File: src/rtl/card_pkg.sv
// card_pkg: shared card geometry, transparency code and reader FSM state type
package card_pkg;
  localparam int CARD_W = 16;
  localparam int CARD_H = 32;
  localparam int ADDR_W = 9;
  localparam int PIX_W = 3;
  localparam int COORD_W = 8;
  localparam logic [PIX_W-1:0] TRANSPARENT = 3'b000;
  typedef enum logic {IDLE, ACTIVE} card_rd_state_t;
endpackage

File: src/rtl/card_box_hit.sv
// card_box_hit: combinational card box test and sprite address (en qualifies hit; hcount/vcount raster, x0/y0 box origin; hit, addr out)
module card_box_hit
  import card_pkg::*;
#(
  parameter int BOX_W = CARD_W,
  parameter int BOX_H = CARD_H,
  parameter int AW = ADDR_W,
  parameter int CW = COORD_W
) (
  input  logic          en,
  input  logic [CW-1:0] hcount,
  input  logic [CW-1:0] vcount,
  input  logic [CW-1:0] x0,
  input  logic [CW-1:0] y0,
  output logic          hit,
  output logic [AW-1:0] addr
);
  logic [CW:0] he, ve, xe, ye;
  logic [CW-1:0] dx, dy;
  always_comb begin
    he = {1'b0, hcount};
    ve = {1'b0, vcount};
    xe = {1'b0, x0};
    ye = {1'b0, y0};
    dx = hcount - x0;
    dy = vcount - y0;
    // one extra bit so boxes past the right/bottom edge clip instead of wrapping
    hit = en && he >= xe && he < xe + (CW+1)'(BOX_W) && ve >= ye && ve < ye + (CW+1)'(BOX_H);
    addr = AW'(dy) * AW'(BOX_W) + AW'(dx);
  end
endmodule

File: src/rtl/card_sprite_reader.sv
// card_sprite_reader: raster-driven sprite RAM reader with transparency test (clock/reset_n; frame_start/card_* placement; pix_valid/hcount/vcount in; rAddr/RE/ram_data to RAM; pix_out_valid/pix_hit/pix_color/hit_count out, 3-cycle latency)
module card_sprite_reader
  import card_pkg::*;
(
  input  logic               clock,
  input  logic               reset_n,
  input  logic               frame_start,
  input  logic               card_en,
  input  logic [COORD_W-1:0] card_x,
  input  logic [COORD_W-1:0] card_y,
  input  logic               pix_valid,
  input  logic [COORD_W-1:0] hcount,
  input  logic [COORD_W-1:0] vcount,
  output logic [ADDR_W-1:0]  rAddr,
  output logic               RE,
  input  logic [PIX_W-1:0]   ram_data,
  output logic               pix_out_valid,
  output logic               pix_hit,
  output logic [PIX_W-1:0]   pix_color,
  output logic [9:0]         hit_count
);
  card_rd_state_t state;
  logic [COORD_W-1:0] x0, y0;
  logic hit0, v1, h1, v2, h2, hit3;
  logic [ADDR_W-1:0] addr;
  card_box_hit u_box (
    .en    (state == ACTIVE && pix_valid),
    .hcount(hcount),
    .vcount(vcount),
    .x0    (x0),
    .y0    (y0),
    .hit   (hit0),
    .addr  (addr)
  );
  assign hit3 = h2 && ram_data != TRANSPARENT;
  always_ff @(posedge clock or negedge reset_n)
    if (!reset_n) begin
      state <= IDLE;
      x0 <= '0;
      y0 <= '0;
    end else if (frame_start) begin
      state <= card_en ? ACTIVE : IDLE;
      x0 <= card_x;
      y0 <= card_y;
    end
  always_ff @(posedge clock or negedge reset_n)
    if (!reset_n) begin
      rAddr <= '0;
      RE <= 1'b0;
      v1 <= 1'b0;
      h1 <= 1'b0;
      v2 <= 1'b0;
      h2 <= 1'b0;
      pix_out_valid <= 1'b0;
      pix_hit <= 1'b0;
      pix_color <= '0;
      hit_count <= '0;
    end else begin
      if (hit0) rAddr <= addr;
      RE <= hit0;
      v1 <= pix_valid;
      h1 <= hit0;
      v2 <= v1;
      h2 <= h1;
      pix_out_valid <= v2;
      pix_hit <= hit3;
      pix_color <= hit3 ? ram_data : '0;
      hit_count <= frame_start ? '0 : (hit3 && hit_count != 10'h3ff) ? hit_count + 10'd1 : hit_count;
    end
endmodule

File: config.mk
export PLATFORM = asap7
export DESIGN_NAME = card_sprite_reader
export DESIGN_NICKNAME = d
export VERILOG_FILES = /design/src/rtl/card_pkg.sv /design/src/rtl/card_box_hit.sv /design/src/rtl/card_sprite_reader.sv
export SDC_FILE = /design/constraint.sdc
export NUM_CORES = 1
export LEC_CHECK = 0
export BUFFER_PORTS_ARGS = -buffer_cell BUFx2_ASAP7_75t_R
export CORE_MARGIN = 1
export CORE_UTILIZATION = 57
export CORNER = WC
export CTS_CLUSTER_SIZE = 10
export DETAILED_ROUTE_END_ITERATION = 16
export GPL_TIMING_DRIVEN = 0
export MAX_ROUTING_LAYER = M5
export PLACE_DENSITY_LB_ADDON = 0.3
export SYNTH_ARGS = -nofsm -noshare
export SYNTH_HDL_FRONTEND = slang
export SYNTH_HIERARCHICAL = 1
export SYNTH_MINIMUM_KEEP_SIZE = 0
export SYNTH_SLANG_ARGS = --single-unit
File: constraint.sdc
# times in ps, capacitances in fF
create_clock -name clock -period 1070 [get_ports clock]
set_clock_uncertainty 15 [all_clocks]
set_input_delay 321 -clock clock [delete_from_list [all_inputs] [get_ports clock]]
set_output_delay 321 -clock clock [all_outputs]
set_load 10 [all_outputs]
==> flow_summary.toml, run 1 <==
[layout]
area_growth_pct = 21.6
fin_area_sq_um = 53.7
regArea_sq_um = 17.1
drive_gt1_share_pct = 40.2
fin_nets = 494
multi_input_area_sq_um = 22.1
instances_no_fill = 514
fillCellCount = 403
post-route-util_pct = 71.0
num_antenna_cells = 0

[global_routing]
grt_max_degree = 46
grt_first_pass_wirelength_mm = 1.26
grtUsageTotal_pct = 10.9
grt_pass1_vias = 3015
overflow = 0

[yosys]
synth.distinct_cells = 37
synth_top_cell_by_area = "DFFASRHQNx1"
synthCells = 333
postSynthAreaPerCell_sq_um = 0.132
ys_ff_latch = 45
ys_seq_area_share_pct = 38.7
synth.most_common_cell = "INVx1"
synth_area_leaders = "DFFASRHQNx1 39%, INVx1 7.8%, AND2x2 5.2%"
netlist_area_sq_um = 44.1
yosysWarnings = 33
synthFlopType = "DFFASRHQNx1"
synth_top_area_share_pct = 38.7
async_reset_ff_share_pct = 100
synth_commonest_cells = "79 x INVx1, 45 x DFFASRHQNx1, 26 x AND2x2, 26 x AO21x1, 14 x MAJx2"

[timing]
setup_ws_ps = 92.3
grt_setup_unrepaired = "false"
final_hold_viol_count = 0
clock.fmax_mhz = 1020
whs_ps = 42.2
setup_viol = 0
worstMarginPinSlew_ps = 126
min_period_over_period_pct = 91.4
slew_headroom_pct = 60.8
drv_slew = 0
min_period_ps = 978
final.setup.tns_ps = 0

[floorplanning]
io_pins = 65
die_area_sq_um = 117
dieHeight_um = 10.8
rows = 32
coreArea_sq_um = 75.6
die_x_um = 10.8
start_util_pct = 58.4

[worst_hold_path]
hold_class = "reg2reg"

[clock_tree]
cts.htree.levels = 2
clkTransAtPathRegs_ps = 68
cts_tree = "built"
cts_hold_buf = 0
cts_resized = 0
post-cts-setup-buffers = 0
clock_path_buffers = 2
cts_buffers = 5
clk_latency_ps = 86
clock_sinks = 45
cts.root.buffer_cell = "BUFx2"

[placed_design]
dp_hpwl_um = 606
place_area_sq_um = 52.5
place_congestion = 0.571
post-place-ws_ps = -4.79
io_buffers = 63
place_inst = 504

[drt]
totalWireLength_um = 752
drc = 0
first_pass_iters = 3
postRouteAntennaNets = 0
avgRoutedWirePerCell_um = 1.46
vias = 3107
viasPerCell = 6.04
drt_iter0_markers = 41

[setup_path]
path_cells = "BUFx2 -> NOR2x1 -> FAx1 -> INVx1 -> MAJx2 -> NAND2x1 -> OA21x2 -> INVx1 -> FAx1 -> MAJx2 -> AND2x2 -> OR3x1 -> OA211x2 -> OR4x1 -> AOI221x1 -> BUFx2 -> BUFx2 -> OA21x2"
crit_fanout = 10
worstSetupPathType = "in2reg"
critPathCaptureType = "flip-flop"
critical_path.most_common_cell = "BUFx2"
crit_family = "buffers and inverters"
path_buf_inv = 5
critPathSlowestCell = "BUFx2"
max_stage_delay_ps = 67
start_kind = "input port"
worst_ep_arrival_time_ps = 1023
worstPathRequired_ps = 1115

[power]
ir_worst_vdd_mv = 1.12
cellLeakagePower_nw = 525
cellPowerDensity_mw_per_mm2 = 2280
power_mw = 0.122

[status]
status = "finished, final reports clean"

[job]
cap_violations = 0
## report_power, final
part,switching [mW],total [mW],leakage [nW],internal (mW)
Sequential,0.00294,0.0395,101,0.0365
Clock,0.0135,0.0214,12.5,0.00788
Combinational,0.0349,0.0614,412,0.0261
Total,0.0514,0.122,525,0.0705
## path summary, 6_finish.rpt
| path | startpoint | endpoint | slack [ps] | cells past startpoint |
|---|---|---|---|---|
| max in group asynchronous | reset_n | y0[1] | 675 | 3 |
| min in group asynchronous | reset_n | rAddr[1] | 213 | 1 |
| min reg2reg | v2 | pix_out_valid | 42 | 1 |
| max | hcount[0] | rAddr[0] | 92 | 18 |
| min | v2 | pix_out_valid | 42 | 1 |
| max reg2reg | x0[0] | rAddr[7] | 202 | 19 |
## area by class of cell
| class | count | area share, % |
|---|---|---|
| multi-input combinational | 191 | 41.2 |
| sequential | 45 | 31.8 |
| timing repair buffer | 65 | 9.27 |
| inverter | 81 | 6.66 |
| tie | 45 | 3.67 |
| tap | 64 | 3.48 |
| buffer | 15 | 2.50 |
| clock buffer | 6 | 1.06 |
| clock inverter | 2 | 0.380 |
## state kept, by name (all words and copies together) (netlist names)
signal	count
h1	1
h2	1
hit_count	10
pix_color	3
pix_hit	1
pix_out_valid	1
rAddr	9
state	1
v1	1
v2	1
x0	8
y0	8
## cell usage in the layout, fill, tap and decap left out, types with 3 or more instances in the layout
master	n
AND2x2	26
AND3x1	7
AO21x1	26
BUFx2	78
BUFx6f	4
DFFASRHQNx1	45
FAx1	5
INVx1	79
MAJx2	14
NAND2x1	11
NOR2x1	12
OA211x2	10
OA21x2	7
OA31x2	3
OAI21x1	7
OR2x2	3
OR3x1	8
OR4x1	6
OR4x2	3
TIEHIx1	45
XNOR2x1	4
XNOR2x2	13
XOR2x2	9
## kinds of logic (layout without fill, tap and decap cells)
kind of cell	Yosys count	count (layout)	synth area share, %
compound gates	65	65	17.1
xor+xnor	26	26	9.58
fa+ha+maj	19	19	6.48
buf+inv	96	169	11.1
flops	45	45	38.7
other cells	1	45	0.0991
simple gates	81	81	17.0
## worst reg2reg max path, stage delays in order, from the launching register on
cell and delay [ps]:
DFFASRHQNx1 99, INVx1 32, INVx1 32, NOR2x1 26, FAx1 36, INVx1 25
MAJx2 44, NAND2x1 15, OA21x2 26, INVx1 19, FAx1 31, MAJx2 54
AND2x2 30, OR3x1 42, OA211x2 53, OR4x1 59, AOI221x1 36, BUFx2 68
BUFx2 63, AO21x1 37
## metal layers
| layer | global-route usage [%] | wire (um) | vias up |
|---|---|---|---|
| M1 | - | - | 1221 |
| M4 | 2.57 | 67 | 48 |
| M7 | - | 0 | - |
| M2 | 18.3 | 279 | 1683 |
| M6 | - | 0 | 0 |
| M5 | 3.11 | 43 | 0 |
| M3 | 17.1 | 362 | 155 |
Note: power is estimated with default switching activity, not from simulation.
==> run 2: changes to the inputs <==
--- a/config.mk
+++ b/config.mk
@@ -7,7 +7,7 @@
 export LEC_CHECK = 0
 export BUFFER_PORTS_ARGS = -buffer_cell BUFx2_ASAP7_75t_R
 export CORE_MARGIN = 1
-export CORE_UTILIZATION = 57
+export CORE_UTILIZATION = 56
 export CORNER = WC
 export CTS_CLUSTER_SIZE = 10
 export DETAILED_ROUTE_END_ITERATION = 16
@@ -16,6 +16,4 @@
 export PLACE_DENSITY_LB_ADDON = 0.3
 export SYNTH_ARGS = -nofsm -noshare
 export SYNTH_HDL_FRONTEND = slang
-export SYNTH_HIERARCHICAL = 1
-export SYNTH_MINIMUM_KEEP_SIZE = 0
 export SYNTH_SLANG_ARGS = --single-unit
==> flow_summary.toml, run 2 <==
[yosys]
synth.distinct_cells = 35
netlist_area_sq_um = 42.6
synth_commonest_cells = "45 x DFFASRHQNx1, 45 x INVx1, 30 x AO21x1"
synth_top_area_share_pct = 40.0
synth_area_leaders = "DFFASRHQNx1 40%, AO21x1 6.2%, OA211x2 4.7%"
yosysWarnings = 1
ys_ff_latch = 45
async_reset_ff_share_pct = 100
postSynthAreaPerCell_sq_um = 0.140
synthFlopType = "DFFASRHQNx1"
synthCells = 305
ys_seq_area_share_pct = 40.0
synth_top_cell_by_area = "DFFASRHQNx1"

[drt]
wl_m4_um = 60
wl_m2_um = 287
postRouteAntennaNets = 0
avgRoutedWirePerCell_um = 1.60
viasPerCell = 6.11
dr_wl_m3_um = 385
vias = 2965
totalWireLength_um = 776
drc = 0
drt_iter0_markers = 88
first_pass_iters = 3

[layout]
top_regs = "hit_count: 10 flops, rAddr: 9 flops"
num_antenna_cells = 0
fin_nets = 467
area_growth_pct = 22.7
layout_commonest_cell = "BUFx2"
layout_common_cells = "75 x BUFx2, 45 x INVx1, 45 x DFFASRHQNx1, 45 x TIEHIx1, 30 x AO21x1"
largest_register_ffs = 10
drive_gt1_share_pct = 39.0
largest-register = "hit_count"
fin_area_sq_um = 52.3
fillCellCount = 424
instances_no_fill = 485

[global_routing]
use_m2_pct = 19.9
grt_pass1_vias = 2831
grt_first_pass_wirelength_mm = 1.26
grt_max_degree = 46
use_m4_pct = 1.98
grtUsageTotal_pct = 11.2
busiest_layer = "M2"
m3_usage_pct = 17.2
overflow = 0

[floorplanning]
start_util_pct = 56.7
rows = 32
die_area_sq_um = 115
dieHeight_um = 10.7
coreArea_sq_um = 75.1
die_x_um = 10.7
io_pins = 65

[timing]
grt_setup_unrepaired = "false"
min_period_over_period_pct = 98.3
clock.fmax_mhz = 951
setup_viol = 0
drv_slew = 0
min_period_ps = 1052
slew_headroom_pct = 39.2
whs_ps = 51.7
worstMarginPinSlew_ps = 195
final_hold_viol_count = 0
final.setup.tns_ps = 0

[power]
ir_worst_vdd_mv = 1.02
pwr-share-comb_pct = 50.6
p_sw_share_pct = 43.3
p_switching_mw = 0.0503
cellPowerDensity_mw_per_mm2 = 2220
pwr-share-seq_pct = 32.2
power_mw = 0.116
p_int_mw = 0.0654
clock_power_share_pct = 17.2
cellLeakagePower_nw = 511

[clock_tree]
clock_path_buffers = 2
cts_resized = 0
clk_latency_ps = 88
clkTransAtPathRegs_ps = 73
cts_tree = "built"
clock_sinks = 45
post-cts-setup-buffers = 0
cts.root.buffer_cell = "BUFx2"
cts.htree.levels = 2
cts_buffers = 5
cts_hold_buf = 0

[worst_hold_path]
hold_path_depth = 1
hold_class = "reg2reg"

[setup_path]
critical_path.most_common_cell = "FAx1"
worstPathRequired_ps = 1114
critPathSlowestCell = "FAx1"
reg2reg_depth = 15
path_cells = "BUFx2 -> OR2x2 -> FAx1 -> INVx1 -> MAJx2 -> MAJx2 -> INVx1 -> FAx1 -> NOR2x1 -> FAx1 -> OR3x1 -> AO22x1 -> OA211x2 -> OA211x2 -> XOR2x2 -> OA21x2"
crit_fanout = 7
max_stage_delay_ps = 107
worst_ep_arrival_time_ps = 1096
reg2reg_slack_ps = 142
critPathCaptureType = "flip-flop"
start_kind = "input port"
worstSetupPathType = "in2reg"

[placed_design]
place_inst = 475
io_buffers = 62
dp_hpwl_um = 615
place_congestion = 0.581
place_area_sq_um = 50.9

[job]
cap_violations = 0

[status]
status = "finished, final reports clean"
[run 2: logic make-up (layout without fill, tap and decap cells)]
group | Yosys count | after routing | synth area share, %
flops | 45 | 45 | 40.0
fa+ha+maj | 16 | 16 | 6.13
buf+inv | 63 | 135 | 8.66
compound gates | 68 | 68 | 17.1
simple gates | 91 | 91 | 20.0
xor+xnor | 21 | 21 | 7.97
other cells | 1 | 45 | 0.103
[run 2: cell type report]
type                    instances  area [sq um]  share of cell area (%)
well taps                      64          1.87                    3.57
repair buffers                 64          4.99                    9.54
plain buffers                  15          1.55                    2.96
clock inverters                 3         0.510                   0.977
inverters                      48          2.14                    4.10
multi-input cells             196          21.8                    41.7
clock buffers                   5         0.365                   0.698
tie cells                      45          1.97                    3.77
flip-flops and latches         45          17.1                    32.6
[run 2: power by group through the flow]
stage	logic [mW]	clock network (mW)	registers, mW
after global placement	0.0582	0	0.0382
after floorplan	0.0486	0	0.0379
after CTS	0.0587	0.0203	0.0375
after detailed placement	0.0587	0	0.0384
after global routing	0.0614	0.0211	0.0377
final	0.0588	0.0200	0.0374
[run 2: path summary, 6_finish.rpt]
check,from,endpoint
max,hcount[0],rAddr[8]
min,v2,pix_out_valid
max reg2reg,x0[0],rAddr[8]
min reg2reg,v2,pix_out_valid
max in group asynchronous,reset_n,y0[6]
min in group asynchronous,reset_n,pix_color[1]
[run 2: worst max-delay path, delay by kind of cell]
kind / cells / cell delay (ps)
adders and majority gates: 5 / 324
AOI/OAI and AO/OA: 4 / 182
and+or+nand+nor: 3 / 140
buffers and inverters: 3 / 77
xor gates and xnor gates: 1 / 51
[run 2: metal layers]
layer | part of all wire, % | vias to the layer above
M1 | - | 1168
M2 | 37 | 1590
M3 | 50 | 163
M4 | 7.7 | 44
M5 | 5.4 | 0
M6 | 0 | 0
M7 | 0 | -
[run 2: stage by stage]
step / utilization [%] / setup WS [ps]
5_1_grt: 69.6 / 0.273
2_1_floorplan: - / 1.24
3_3_place_gp: 67.8 / -72.0
3_5_place_dp: 67.8 / -80.4
4_1_cts: 68.9 / 15.5
6_report: 69.6 / 18.1
